===== src/rtl/des_hash_pkg.sv =====
// Shared definitions for the S-box hash engine: DES S5 lookup, byte
// compression, state encoding and default initial state.
package des_hash_pkg;

  typedef enum logic [1:0] {
    ST_IDLE   = 2'd0,
    ST_ABSORB = 2'd1,
    ST_FINAL  = 2'd2,
    ST_DONE   = 2'd3
  } state_e;

  localparam logic [31:0] DEFAULT_IV = 32'h30FD17B4;

  // 8-bit byte folded to the 6-bit S-box input
  function automatic logic [5:0] c6(input logic [7:0] b);
    return {b[3] ^ b[2], b[1], b[0], b[7], b[6], b[5] ^ b[4]};
  endfunction

  // Rows packed with column 0 in the top nibble
  function automatic logic [3:0] sbox5(input logic [5:0] in);
    logic [63:0] row_bits;
    logic [3:0]  idx;
    unique case ({in[5], in[0]})
      2'd0:    row_bits = 64'h2C417AB6853FD0E9;
      2'd1:    row_bits = 64'hEB2C47D150FA3986;
      2'd2:    row_bits = 64'h421BAD78F9C5630E;
      default: row_bits = 64'hB8C71E2D6F09A453;
    endcase
    idx = 4'd15 - in[4:1];
    return row_bits[{idx, 2'b00} +: 4];
  endfunction

  function automatic logic [3:0] rotl4(input logic [3:0] v, input logic [1:0] n);
    logic [7:0] dbl;
    dbl = {v, v} << n;
    return dbl[7:4];
  endfunction

endpackage


===== src/rtl/des_hash_round.sv =====
// Combinational hash round: one S-box lookup of the input byte mixed into
// every state word with a neighbour shift and per-pair rotation.
module des_hash_round
  import des_hash_pkg::*;
#(
  parameter int NUM_H = 8
) (
  input  logic [4*NUM_H-1:0] h,
  input  logic [7:0]         x,
  output logic [4*NUM_H-1:0] h_next
);

  logic [3:0] s;

  assign s = sbox5(c6(x));

  always_comb begin
    h_next = '0;
    for (int i = 0; i < NUM_H; i++) begin
      h_next[4*i +: 4] = rotl4(h[4*((i+1)%NUM_H) +: 4] ^ s, 2'((i/2)%4));
    end
  end

endmodule


===== src/rtl/des_sbox_hash_core.sv =====
// Byte-serial S-box hash core: absorbs msg_len bytes, then FINAL_ROUNDS
// rounds over the length bytes, then holds the digest.
//
//  state  | meaning
//  IDLE   | after reset, waiting for start
//  ABSORB | accepting message bytes, one round per transfer
//  FINAL  | one round per cycle over the low bytes of msg_len
//  DONE   | digest valid, waiting for the next start
module des_sbox_hash_core
  import des_hash_pkg::*;
#(
  parameter int                 NUM_H        = 8,
  parameter int                 LEN_W        = 64,
  parameter int                 FINAL_ROUNDS = 4,
  parameter logic [4*NUM_H-1:0] IV           = DEFAULT_IV
) (
  input  logic               clk,
  input  logic               rst_n,
  input  logic               start,
  input  logic [LEN_W-1:0]   msg_len,
  input  logic               msg_valid,
  input  logic [7:0]         msg_byte,
  output logic               msg_ready,
  output logic               busy,
  output logic               hash_ready,
  output logic [4*NUM_H-1:0] digest
);

  localparam logic [1:0] IDLE   = ST_IDLE;
  localparam logic [1:0] ABSORB = ST_ABSORB;
  localparam logic [1:0] FINAL  = ST_FINAL;
  localparam logic [1:0] DONE   = ST_DONE;

  localparam int               RND_W    = $clog2(LEN_W/8 + 1);
  localparam logic [RND_W-1:0] LAST_RND = RND_W'((FINAL_ROUNDS > 0) ? FINAL_ROUNDS - 1 : 0);

  logic [1:0]         state;
  logic [4*NUM_H-1:0] h;
  logic [4*NUM_H-1:0] h_next;
  logic [LEN_W-1:0]   remaining;
  logic [LEN_W-1:0]   msg_len_q;
  logic [LEN_W-1:0]   len_shift;
  logic [RND_W-1:0]   round;
  logic [7:0]         round_x;

  assign msg_ready = (state == ABSORB);
  assign busy      = (state == ABSORB) || (state == FINAL);

  // Single round instance; FINAL feeds it the current length byte
  assign len_shift = msg_len_q >> {round, 3'b000};
  assign round_x   = (state == FINAL) ? len_shift[7:0] : msg_byte;

  des_hash_round #(.NUM_H(NUM_H)) u_round (
    .h      (h),
    .x      (round_x),
    .h_next (h_next)
  );

  always_ff @(posedge clk) begin
    if (!rst_n) begin
      state      <= IDLE;
      h          <= IV;
      remaining  <= '0;
      msg_len_q  <= '0;
      round      <= '0;
      hash_ready <= 1'b0;
      digest     <= '0;
    end else begin
      case (state)
        IDLE, DONE: begin
          if (start) begin
            h          <= IV;
            remaining  <= msg_len;
            msg_len_q  <= msg_len;
            round      <= '0;
            hash_ready <= 1'b0;
            if (msg_len != '0) begin
              state <= ABSORB;
            end else if (FINAL_ROUNDS > 0) begin
              state <= FINAL;
            end else begin
              state      <= DONE;
              digest     <= IV;
              hash_ready <= 1'b1;
            end
          end
        end
        ABSORB: begin
          if (msg_valid) begin
            h <= h_next;
            if (remaining != '0) begin
              remaining <= remaining - 1'b1;
            end
            if (remaining == LEN_W'(1)) begin
              if (FINAL_ROUNDS > 0) begin
                state <= FINAL;
              end else begin
                state      <= DONE;
                digest     <= h_next;
                hash_ready <= 1'b1;
              end
            end
          end
        end
        FINAL: begin
          h     <= h_next;
          round <= round + 1'b1;
          if (round == LAST_RND) begin
            state      <= DONE;
            digest     <= h_next;
            hash_ready <= 1'b1;
          end
        end
        default: state <= IDLE;
      endcase
    end
  end

endmodule


===== config.mk =====
export PLATFORM = ihp-sg13g2
export DESIGN_NAME = des_sbox_hash_core
export DESIGN_NICKNAME = d
export VERILOG_FILES = /design/src/rtl/des_hash_pkg.sv /design/src/rtl/des_hash_round.sv /design/src/rtl/des_sbox_hash_core.sv
export SDC_FILE = /design/constraint.sdc
export NUM_CORES = 1
export LEC_CHECK = 0
export BUFFER_PORTS_ARGS = -buffer_cell sg13g2_buf_4
export CORE_MARGIN = 25
export CORE_UTILIZATION = 45
export DETAILED_ROUTE_END_ITERATION = 10
export PLACE_DENSITY = 0.74
export RECOVER_POWER = 25
export SETUP_SLACK_MARGIN = 0.5
export SYNTH_ARGS = -nofsm -noshare
export SYNTH_HDL_FRONTEND = slang
export SYNTH_SLANG_ARGS = --single-unit

===== constraint.sdc =====
create_clock -name clk -period 1.95 [get_ports clk]
set_input_delay 0.39 -clock clk [delete_from_list [all_inputs] [get_ports clk]]
set_output_delay 0.39 -clock clk [all_outputs]
set_load 0.1 [all_outputs]

After elaboration in Yosys (flattened, before gate mapping)
Cells that the tools add are included.

storage, ports and cells
  register bits = 199
  output and inout bits = 35

operators by class
  add/subtract/negate cells = 3
  equal/unequal tests = 12
  shifts and indexed selects = 2
  muxes and demuxes = 20
  bitwise gates (word level) = 10
  reductions and logical operators = 15

operator list
  operator                 number
  $mux W64                 3
  $pmux W64 S3             1
  $pmux W64 S2             1
  $reduce_bool A64 Y1      2
  $pmux W32 S3             1
  $eq A64 B1 Y1 const B    1
  $mux W32                 2
  $shiftx A64 B7 Y4        1
  $shr A64 B7 Y8           1
  $sub A64 B1 Y64 const B  1
  $xor A4 B4 Y4            8
  $mux W2                  5
  $mux W8                  1
  $pmux W4 S2              1
  $reduce_and A2 Y1        4
  $reduce_and A4 Y1        2
  $eq A2 B2 Y1 const B     3
  $ne A2 B1 Y1 const B     3
  $pmux W2 S3              1
  $add A4 B1 Y4 const B    1
  $eq A2 B1 Y1 const B     2
  $eq A4 B2 Y1 const B     1
  $logic_not A2 Y1         2
  $mux W4                  1
  9 further kinds          13

Depth between registers and ports, before layout
Gate-level depths: netlist (run 1).

  depth after elaboration = 9
  mapped depth = 17
  depth with buffers taken out = 10

By module
Synthesis (run 1) repeated with hierarchy kept, for this count alone.

second synthesis, totals
  cells, all modules = 1342
  area total of the unflattened synthesis = 21654.7 µm²

by module, submodules not included
  module              instances  cells an instance  area an instance (µm²)
  des_sbox_hash_core  1          1194               20003.6
  des_hash_round      1          148                1651.0

Worst setup path after synthesis (run 1)
OpenSTA, ideal clock, no wires.

  path kind = register to register
  start = register state[0]
  end = register digest[13]
  arrival = 1.780 ns
  required time = 1.827 ns
  slack = 0.046 ns
  cell stages (with the launch flop) = 17
  buffers on the path = 6
  period minus slack after synthesis = 1.904 ns
  path through = dfrbpq_1 -> buf_16 -> nand2b_2 -> buf_8 -> nor2_2 -> buf_8 -> nand4_1 -> buf_4 -> mux2_2 -> nor2_2 -> xnor2_1 -> a22oi_1 -> a21o_1 -> buf_4 -> buf_8 -> nand4_1 -> nand3_1

on the way
  word-level cells in the longest chain between the ends = 7

RTL lines
  what                                        RTL line                                            source
  from (decl)                                 des_sbox_hash_core.sv:37                            logic [1:0] state;
  from (signal assigned)                      des_sbox_hash_core.sv:61                            state <= IDLE;
  from (signal assigned)                      des_sbox_hash_core.sv:78                            state <= ABSORB;
  from (signal assigned)                      des_sbox_hash_core.sv:80                            state <= FINAL;
  $eq A2 B2 Y1 (*)                            des_sbox_hash_core.sv:51, des_sbox_hash_core.sv:69
  $mux W8                                     des_sbox_hash_core.sv:51                            assign round_x = (state == FINAL) ? len_shift[7:0] : msg_byte;
  $xor A1 B1 Y1                               des_hash_pkg.sv:16                                  return {b[3] ^ b[2], b[1], b[0], b[7], b[6], b[5] ^ b[4]};
  $eq A2 B2 Y1, or another cell as far along  des_hash_pkg.sv:23                                  unique case ({in[5], in[0]})
  $pmux W64 S3                                des_hash_pkg.sv:23
  $shiftx A64 B7 Y4                           des_hash_pkg.sv:30                                  return row_bits[{idx, 2'b00} +: 4];
  $xor A4 B4 Y4                               des_hash_round.sv:20                                h_next[4*i +: 4] = rotl4(h[4*((i+1)%NUM_H) +: 4] ^ s, 2'((i/2)%4));
  to (signal assigned)                        des_sbox_hash_core.sv:99                            digest <= h_next;
  to (signal assigned)                        des_sbox_hash_core.sv:110                           digest <= h_next;
  to (decl)                                   des_sbox_hash_core.sv:26                            output logic [4*NUM_H-1:0] digest

Every way passes the cells marked *; elsewhere a longest branch is shown, timed or not.
A chain may end at the register's enable or synchronous reset.

Worst setup path after layout (run 1)
  start = register round[1]
  end = register h[18]

on the way
  word-level cells in the longest chain between the ends = 9

RTL lines
  what                                        RTL line                   source
  from (decl)                                 des_sbox_hash_core.sv:43   logic [RND_W-1:0] round;
  from (signal assigned)                      des_sbox_hash_core.sv:107  round <= round + 1'b1;
  $shr A64 B7 Y8 (*)                          des_sbox_hash_core.sv:50   assign len_shift = msg_len_q >> {round, 3'b000};
  $mux W8 (*)                                 des_sbox_hash_core.sv:51
  $xor A1 B1 Y1                               des_hash_pkg.sv:16
  $eq A2 B2 Y1, or another cell as far along  des_hash_pkg.sv:23
  $pmux W64 S3                                des_hash_pkg.sv:23
  $shiftx A64 B7 Y4 (*)                       des_hash_pkg.sv:30
  $xor A4 B4 Y4 (*)                           des_hash_round.sv:20
  $mux W32                                    des_sbox_hash_core.sv:89   if (msg_valid) begin
  $pmux W32 S3 (*)                            des_sbox_hash_core.sv:69   case (state)
  to (signal assigned)                        des_sbox_hash_core.sv:90   h <= h_next;
  to (signal assigned)                        des_sbox_hash_core.sv:106  h <= h_next;
  to (decl)                                   des_sbox_hash_core.sv:38   logic [4*NUM_H-1:0] h;

Every way passes the cells marked *; elsewhere a longest branch is shown, timed or not. The select of a mux whose other input is x is not followed.

==> impl_metrics.env, run 1 <==
export IMPL_synth_top_area_cell="dfrbpq_1"
export IMPL_dr_first_iter_drc_count=1286
export IMPL_syn_area_per_cell_um2=15.0
export IMPL_path_depth=14
export IMPL_grt_overflow=0
export IMPL_r2r_end="h[18]"
export IMPL_crit_path_cell_trace="buf_8 > buf_2 > mux4_1 > nand2b_1 > nand4_1 > buf_2 > mux2_2 > a221oi_1 > o21ai_1 > nand3_1 > buf_1 > a21oi_2 > nand2_2 > a221oi_1"
export IMPL_grt_total_usage=0.106
export IMPL_setup_violations=65
export IMPL_cp_required_ps=2170
export IMPL_cap_violations=0
export IMPL_ant_nets=0
export IMPL_dr_pass1_iters=5
export IMPL_die_w_um=273
export IMPL_wirelength_um=63600
export IMPL_finalPower_uw=11600
export IMPL_grt_max_degree=17
export IMPL_wire_per_inst_um=29.9
export IMPL_power_density_nw_per_um2=377
export IMPL_cts_sinks=199
export IMPL_ios=111
export IMPL_cts_tree="done"
export IMPL_core_um2=48800
export IMPL_period_needed_ps=2080
export IMPL_power_leakage_uw=1.37
export IMPL_synth_seq_cells=199
export IMPL_root_buffer="buf_8"
export IMPL_hold_class="input port to register"
export IMPL_clkLatencyLatePin_ps=380
export IMPL_die_y_um=273
export IMPL_r2r_setup_slack_ps=-130
export IMPL_critPathCaptureType="register"
export IMPL_cpPeakStageDelay_ps=200
export IMPL_synthDistinctLibCells=40
export IMPL_cts_made_buffers=49
export IMPL_drive_gt1_frac=0.206
export IMPL_synth_area_leaders="dfrbpq_1 (43%), nand2_1 (7.2%), o21ai_1 (5.7%)"
export IMPL_layout_nets=2196
export IMPL_yosysMostFrequentCell="nand2_1"
export IMPL_fp_dieArea_um2=74800
export IMPL_r2r_start="round[1]"
export IMPL_cp_startpoint="round[1]"
export IMPL_clock_fmax_mhz=482
export IMPL_arrival_ps=2300
export IMPL_rsz0062_at_grt="true"
export IMPL_tap_cells=0
export IMPL_wl_metal3_um=26800
export IMPL_ys_warn_count=1
export IMPL_cp_max_fo=5
export IMPL_peakVddDrop_v=0.0108
export IMPL_timing_final_crit_share=1.06
export IMPL_tightest_slew_ps=447
export IMPL_hold_ws_ps=191
export IMPL_fanout_violations=1
export IMPL_htreeDepth=5
export IMPL_area_delta_synth_final_pct=37.5
export IMPL_worstSetupPathType="register to register"
export IMPL_cts_clk_slew_worst_paths_ps=30
export IMPL_fin_tns_setup_ps=-4960
export IMPL_grt_pass1_wl_um=92200
export IMPL_start_util=0.460
export IMPL_cp_start_kind="register"
export IMPL_synth_top_area_share=0.434
export IMPL_wl_metal2_um=30700
export IMPL_crit_slowest_cell="dfrbpq_2"
export IMPL_n_fill_cell=2358
export IMPL_violations="fanout limit, setup timing"
export IMPL_synth_top_cells_by_count="nand2_1 (222), dfrbpq_1 (199), o21ai_1 (141)"
export IMPL_slew_limit_headroom=0.822
export IMPL_setup_ws_ps=-127
export IMPL_route_detailed_drc=0
export IMPL_multi_input_area_um2=11700
export IMPL_finalWeightedCongestion=0.557
export IMPL_routed_via_density=6.43
export IMPL_drv_slew=0
export IMPL_crit_path_end="h[18]"
export IMPL_clockBufferDepth=3
export IMPL_insertedDiodeCount=0
export IMPL_synthesis_area_um2=22500
export IMPL_finClkSkew_ps=11.2
export IMPL_antenna_found_initial=0
export IMPL_r2r_cells=14
export IMPL_hold_viol=0
export IMPL_metal4_wirelength_um=5930
export IMPL_synth_main_ff_cell="dfrbpq_1"
export IMPL_regArea_um2=9780
export IMPL_path_buf_inv=4
export IMPL_ys_seq_area_frac=0.434
export IMPL_num_vias=13680
export IMPL_synth_cells=1498
export IMPL_ctsHoldBuffers=0
export IMPL_rows=58
export IMPL_status="complete, but fails checks"
export IMPL_dpl_hpwl_um=46100
export IMPL_crit_family="compound AO/OA/AOI/OAI gates"
export IMPL_grt_pass1_vias=13148
export IMPL_port_buffers=110
==> power by group <==
group / switching [uW] / internal (uW)
sequential: 138 / 5780
combinational: 1040 / 908
clock: 1300 / 2460
==> how the worst min path moves through the flow <==
stage / startpoint / depth (start not counted) / slack [ps] / end
floorplan: msg_len_q[19] / 2 / 270 / msg_len_q[19]
global placement: remaining[24] / 2 / 280 / remaining[24]
detailed placement: remaining[57] / 2 / 290 / remaining[57]
CTS: msg_len[52] / 3 / 160 / msg_len_q[52]
global route: msg_len[50] / 3 / 160 / msg_len_q[50]
finish: msg_len[52] / 3 / 190 / msg_len_q[52]
==> cell usage in the layout, fill, tap and decap left out, types with 42 or more instances in the layout <==
master	netlist	layout
a21oi_1	127	104
a22oi_1	60	60
buf_1	93	288
buf_16	1	42
buf_2	22	65
buf_4	11	93
buf_8	15	78
dfrbpq_1	199	184
nand2_1	222	203
nand3_1	70	70
nor2_1	130	112
o21ai_1	141	141
tiehi	1	199
==> routing by layer <==
layer / track usage / vias up / share of wire
Metal1: - / 6551 / -
Metal4: 0.0114 / 26 / 0.093
Metal3: 0.166 / 815 / 0.42
Metal2: 0.259 / 6288 / 0.48
Metal5: 0.0000465 / - / 0.0025
==> kinds of logic after synthesis <==
family	after synthesis	share of synthesized area
AOI/OAI and AO/OA	387	0.174
other	1	0.000323
xor gates and xnor gates	15	0.00969
muxes	41	0.0431
buffers and inverters	177	0.0723
DFF	199	0.434
and+or+nand+nor	678	0.267
==> sequential cells by signal, indices dropped and copies added, names as in the netlist <==
signal,cells
digest,32
h,32
hash_ready,1
msg_len_q,64
remaining,64
round,4
state,2
==> final cells by class <==
cell class,count,share of cell area
Sequential cell,199,0.316
Multi-Input combinational cell,1121,0.377
Clock buffer,51,0.0492
Tie cell,199,0.0468
Inverter,35,0.00640
Clock inverter,7,0.00123
Timing Repair Buffer,515,0.203
==> tightest hold or removal path, cell delays in order <==
cell and delay [ps]:
buf_4 60, nand2_1 30, a21oi_1 50
==> per-stage QoR <==
| step | area (um2) | cells | utilization | setup WS (ps) |
|---|---|---|---|---|
| final | 30900 | 2127 | 0.633 | -127 |
| after global routing | 30900 | 2127 | 0.633 | -241 |
| after CTS | 30200 | 2077 | 0.619 | -107 |
| after detailed placement | 26800 | 1958 | 0.549 | -222 |
| after global placement | 26800 | 1957 | 0.549 | -154 |
| after floorplan | 24500 | 1696 | - | 57.9 |
==> what timing repair did <==
item | 4_1_cts | 5_1_grt
setup endpoints to repair | 195 | 155
pin swaps | 102 | 88
setup buffers | 61 | 50
gates resized for setup | 191 | 84
Power figures use the tool's default switching activity.
==> run 2: changes to the inputs <==
==> constraint.sdc (replaced) <==
create_clock -name clk -period 1.95 [get_ports clk]
set_input_delay 0.0975 -clock clk [delete_from_list [all_inputs] [get_ports clk]]
set_output_delay 0.0975 -clock clk [all_outputs]
set_load 0.1 [all_outputs]
==> run 2 against run 1 <==
  * Sequential power is essentially flat
  * Die area is the same
  * Total power grew 2.9%
  * Cell area grew 4.2%
  * First-iteration DRC count grew 48%
  * Sequential cell count is the same
  * Register-to-register slack lost 90 ps
  * The flow still finishes with violations (fanout limit, setup timing)
==> impl_metrics.env, run 2 (synthesis gave the netlist of run 1 again) <==
export IMPL_die_y_um=273
export IMPL_cts_sinks=199
export IMPL_finalWeightedCongestion=0.559
export IMPL_num_vias=14706
export IMPL_antenna_found_initial=0
export IMPL_reg_top3="msg_len_q x64, remaining x64"
export IMPL_drv_slew=0
export IMPL_power_leakage_uw=1.33
export IMPL_tightest_slew_ps=474
export IMPL_hold_class="input port to register"
export IMPL_cp_max_fo=7
export IMPL_port_buffers=110
export IMPL_clkLatencyLatePin_ps=380
export IMPL_hold_viol=0
export IMPL_period_needed_ps=2170
export IMPL_area_delta_synth_final_pct=43.2
export IMPL_fp_dieArea_um2=74800
export IMPL_peakVddDrop_v=0.0307
export IMPL_power_density_nw_per_um2=372
export IMPL_setup_ws_ps=-221
export IMPL_ios=111
export IMPL_violations="fanout limit, setup timing"
export IMPL_grt_max_degree=17
export IMPL_dr_pass1_iters=5
export IMPL_clock_fmax_mhz=461
export IMPL_placed_area_um2=26800
export IMPL_cap_violations=0
export IMPL_core_um2=48800
export IMPL_root_buffer="buf_8"
export IMPL_die_w_um=273
export IMPL_route_detailed_drc=0
export IMPL_dr_first_iter_drc_count=1906
export IMPL_fanout_violations=1
export IMPL_grt_overflow=0
export IMPL_cp_start_kind="register"
export IMPL_drive_gt1_frac=0.208
export IMPL_finClkSkew_ps=8.55
export IMPL_ant_nets=0
export IMPL_dpl_hpwl_um=46000
export IMPL_grt_pass1_wl_um=98300
export IMPL_routed_via_density=6.74
export IMPL_timing_final_crit_share=1.11
export IMPL_finish_instance_area_um2=32200
export IMPL_clockBufferDepth=3
export IMPL_hold_ws_ps=48.8
export IMPL_critPathCaptureType="register"
export IMPL_tap_cells=0
export IMPL_layout_nets=2251
export IMPL_cts_made_buffers=49
export IMPL_rsz0062_at_grt="true"
export IMPL_rows=58
export IMPL_wire_per_inst_um=32.3
export IMPL_worstSetupPathType="register to register"
export IMPL_finalPower_uw=12000
export IMPL_grt_pass1_vias=13731
export IMPL_arrival_ps=2420
export IMPL_slew_limit_headroom=0.811
export IMPL_cp_required_ps=2200
export IMPL_n_fill_cell=2219
export IMPL_layout_commonest_cell="buf_1"
export IMPL_grt_total_usage=0.114
export IMPL_cts_clk_slew_worst_paths_ps=30
export IMPL_start_util=0.460
export IMPL_setup_violations=128
export IMPL_layout_common_cells="buf_1 (257), nand2_1 (199), tiehi (199)"
export IMPL_htreeDepth=5
export IMPL_wirelength_um=70600
export IMPL_status="complete, but fails checks"
export IMPL_cts_tree="done"
export IMPL_insertedDiodeCount=0
-- run 2: layout make-up --
class,instances,area (um2),area share
Tie cell,199,1440,0.0449
Multi-Input combinational cell,1121,11600,0.361
Inverter,35,192,0.00598
Timing Repair Buffer,570,7590,0.236
Sequential cell,199,9770,0.304
Clock buffer,52,1530,0.0474
Clock inverter,7,38.1,0.00118
-- run 2: metrics by stage --
| stage | utilization | TNS (ps) | instances | worst slack [ps] |
|---|---|---|---|---|
| after floorplan | - | 0 | 1696 | 57.9 |
| after global placement | 0.549 | -8040 | 1954 | -202 |
| after detailed placement | 0.549 | -11580 | 1955 | -289 |
| after CTS | 0.642 | -6750 | 2152 | -153 |
| after global routing | 0.659 | -27680 | 2183 | -327 |
| final | 0.659 | -16020 | 2183 | -221 |
-- run 2: timing repair --
action                     in CTS  in global routing
resized for setup             179                101
setup endpoints to repair     181                175
hold buffers                   63                  0
pin swaps                     105                 97
hold endpoints to repair       80                  0
setup buffers                  75                 31
-- run 2: worst max-delay path, stage by stage (launching register included) --
cell and delay (ps):
dfrbpq_2 190, buf_8 90, mux4_1 220, nand2b_1 90, nand4_1 200, mux2_2 230, buf_8 90, o21ai_1 110
a21oi_1 100, nor4_2 200, a21oi_2 130, buf_8 120, xnor2_1 160, a21oi_1 110
-- run 2: final timing paths --
kind	startpoint	to	slack (ps)	cells after the start
setup / recovery	round[0]	digest[5]	-220	13
hold / removal	msg_len[21]	remaining[21]	50	5
setup reg to reg	round[0]	digest[5]	-220	13
hold reg to reg	msg_len_q[32]	msg_len_q[32]	300	2
-- run 2: power by group --
part | internal [uW] | total [uW] | switching, uW
Clock | 2470 | 3830 | 1360
Combinational | 1070 | 2220 | 1150
Sequential | 5780 | 5920 | 143
-- run 2: metal layers --
| metal | vias to the layer above | wire length (um) | track usage |
|---|---|---|---|
| Metal2 | 6743 | 32400 | 0.280 |
| Metal4 | 57 | 9600 | 0.0181 |
| Metal1 | 6670 | - | - |
| Metal3 | 1236 | 28100 | 0.171 |
| Metal5 | - | 480 | 0.000326 |
==> run 3: changes to the inputs <==
CELL_PAD_IN_SITES_DETAIL_PLACEMENT = 1   (was not set)
CELL_PAD_IN_SITES_GLOBAL_PLACEMENT = 1   (was not set)
CORE_UTILIZATION = 43   (was 45)
PLACE_DENSITY = 0.86   (was 0.74)
==> run 3 against run 2 <==
  * The flow still finishes with violations (fanout limit, setup timing)
  * Sequential share of layout area is 0.10 points higher
  * Register-to-register slack lost 380 ps
  * Critical endpoint is now h[0]
  * Core utilization decreased by 3.9 points
  * Sequential cell count is the same
  * Highest routed layer unchanged
  * Global-route usage rose by 2.5 points
  * Setup slack worse by 380 ps
  * Critical path type unchanged
==> impl_metrics.env, run 3 (synthesis gave the netlist of run 1 again) <==
export IMPL_cts_sinks=199
export IMPL_layout_commonest_cell="buf_1"
export IMPL_area_delta_synth_final_pct=42.7
export IMPL_power_frac_seq=0.481
export IMPL_wirelength_um=100000
export IMPL_worstSetupPathType="register to register"
export IMPL_power_leakage_uw=1.21
export IMPL_regArea_um2=9770
export IMPL_drive_gt1_frac=0.212
export IMPL_num_vias=16746
export IMPL_rows=60
export IMPL_rsz0062_at_grt="true"
export IMPL_metal4_wirelength_um=17200
export IMPL_port_buffers=110
export IMPL_status="complete, but fails checks"
export IMPL_hold_viol=0
export IMPL_cts_made_buffers=49
export IMPL_die_w_um=279
export IMPL_htreeDepth=5
export IMPL_root_buffer="buf_8"
export IMPL_grt_overflow=0
export IMPL_dpl_hpwl_um=49900
export IMPL_p_comb_frac=0.189
export IMPL_fanout_violations=1
export IMPL_clockBufferDepth=3
export IMPL_setup_ws_ps=-599
export IMPL_antenna_found_initial=0
export IMPL_sw_frac_of_total=0.253
export IMPL_grt_total_usage=0.139
export IMPL_slew_limit_headroom=0.810
export IMPL_arrival_ps=2820
export IMPL_route_detailed_drc=0
export IMPL_hold_class="input port to register"
export IMPL_fp_dieArea_um2=77600
export IMPL_grt_max_degree=17
export IMPL_ant_nets=0
export IMPL_dr_first_iter_drc_count=2412
export IMPL_insertedDiodeCount=0
export IMPL_drv_slew=0
export IMPL_routed_via_density=7.67
export IMPL_finClkSkew_ps=18.7
export IMPL_cp_max_fo=6
export IMPL_cp_required_ps=2220
export IMPL_finalWeightedCongestion=0.513
export IMPL_grt_pass1_vias=14854
export IMPL_clockPowerShare=0.330
export IMPL_finalPower_uw=12400
export IMPL_power_density_nw_per_um2=386
export IMPL_peakVddDrop_v=0.00709
export IMPL_die_y_um=279
export IMPL_n_fill_cell=3427
export IMPL_top_layer="Metal5"
export IMPL_wl_metal2_um=46300
export IMPL_setup_violations=128
export IMPL_p_int_uw=9230
export IMPL_critPathCaptureType="register"
export IMPL_power_switching_uw=3130
export IMPL_wire_per_inst_um=45.9
export IMPL_clkLatencyLatePin_ps=400
export IMPL_layout_common_cells="buf_1 (261), nand2_1 (199), tiehi (199)"
export IMPL_ios=111
export IMPL_wl_metal3_um=36500
export IMPL_cts_tree="done"
export IMPL_layout_nets=2255
export IMPL_grt_pass1_wl_um=121000
export IMPL_clock_fmax_mhz=392
export IMPL_violations="fanout limit, setup timing"
export IMPL_cp_start_kind="register"
export IMPL_cap_violations=0
export IMPL_multi_input_area_um2=11700
export IMPL_reg_top3="msg_len_q x64, remaining x64"
export IMPL_tap_cells=0
export IMPL_fin_tns_setup_ps=-39790
export IMPL_start_util=0.434
export IMPL_cts_clk_slew_worst_paths_ps=30
export IMPL_tightest_slew_ps=476
export IMPL_timing_final_crit_share=1.31
export IMPL_core_um2=51700
export IMPL_dr_pass1_iters=5
export IMPL_period_needed_ps=2550
-- run 3: power groups by stage --
stage,Sequential [uW],Clock (uW),Combinational (uW)
2_1_floorplan,5910,0,1000
3_3_place_gp,5950,0,1350
3_5_place_dp,5960,0,1420
4_1_cts,5910,3820,1780
5_1_grt,5960,4200,2410
6_report,5950,4080,2330
-- run 3: path summary, 6_finish.rpt --
| kind | endpoint | startpoint | slack, ps | depth (start not counted) |
|---|---|---|---|---|
| min reg2reg | msg_len_q[47] | msg_len_q[47] | 300 | 2 |
| max reg2reg | h[0] | round[1] | -600 | 17 |
| max | h[0] | round[1] | -600 | 17 |
| min | remaining[21] | msg_len[21] | 50 | 5 |
-- run 3: worst max-delay path, cell delays in order, from the launching register on --
cell,delay (ps)
dfrbpq_2,200
buf_8,100
buf_2,120
nor2b_2,140
buf_1,100
nand3_1,100
nand4_1,80
buf_2,110
mux2_2,220
nor2_2,90
buf_8,110
xnor2_1,100
a22oi_1,240
a21o_2,240
buf_1,90
buf_2,90
nand4_1,190
nand3_1,90
-- run 3: repair_timing --
item | CTS | global route
pin swaps | 97 | 87
hold endpoints to repair | 84 | 2
hold buffers | 64 | 2
setup buffers | 53 | 60
gates cloned | 0 | 0
setup endpoints to repair | 198 | 196
resized for setup | 172 | 107
-- run 3: stage by stage --
step | setup WS [ps] | hold WS, ps | util | cell area [um2] | cells
final | -599 | 52.3 | 0.620 | 32100 | 2184
after floorplan | 57.9 | 203 | - | 24500 | 1696
after global routing | -641 | 18.9 | 0.620 | 32100 | 2184
after CTS | -202 | 2.00 | 0.598 | 30900 | 2122
after global placement | -237 | 281 | 0.518 | 26800 | 1949
after detailed placement | -344 | 290 | 0.518 | 26800 | 1949
-- run 3: final cells by class --
cell class,count,share of cell area
clock buffers,49,0.0469
clock inverters,7,0.00119
inverters,35,0.00611
multi-input cells,1121,0.365
flip-flops and latches,199,0.305
tie cells,199,0.0451
repair buffers,574,0.231
-- run 3: routing by layer --
layer / up-vias / track usage
Metal1: 6657 / -
Metal3: 1814 / 0.187
Metal5: - / 0
Metal2: 8240 / 0.365
Metal4: 35 / 0.0248
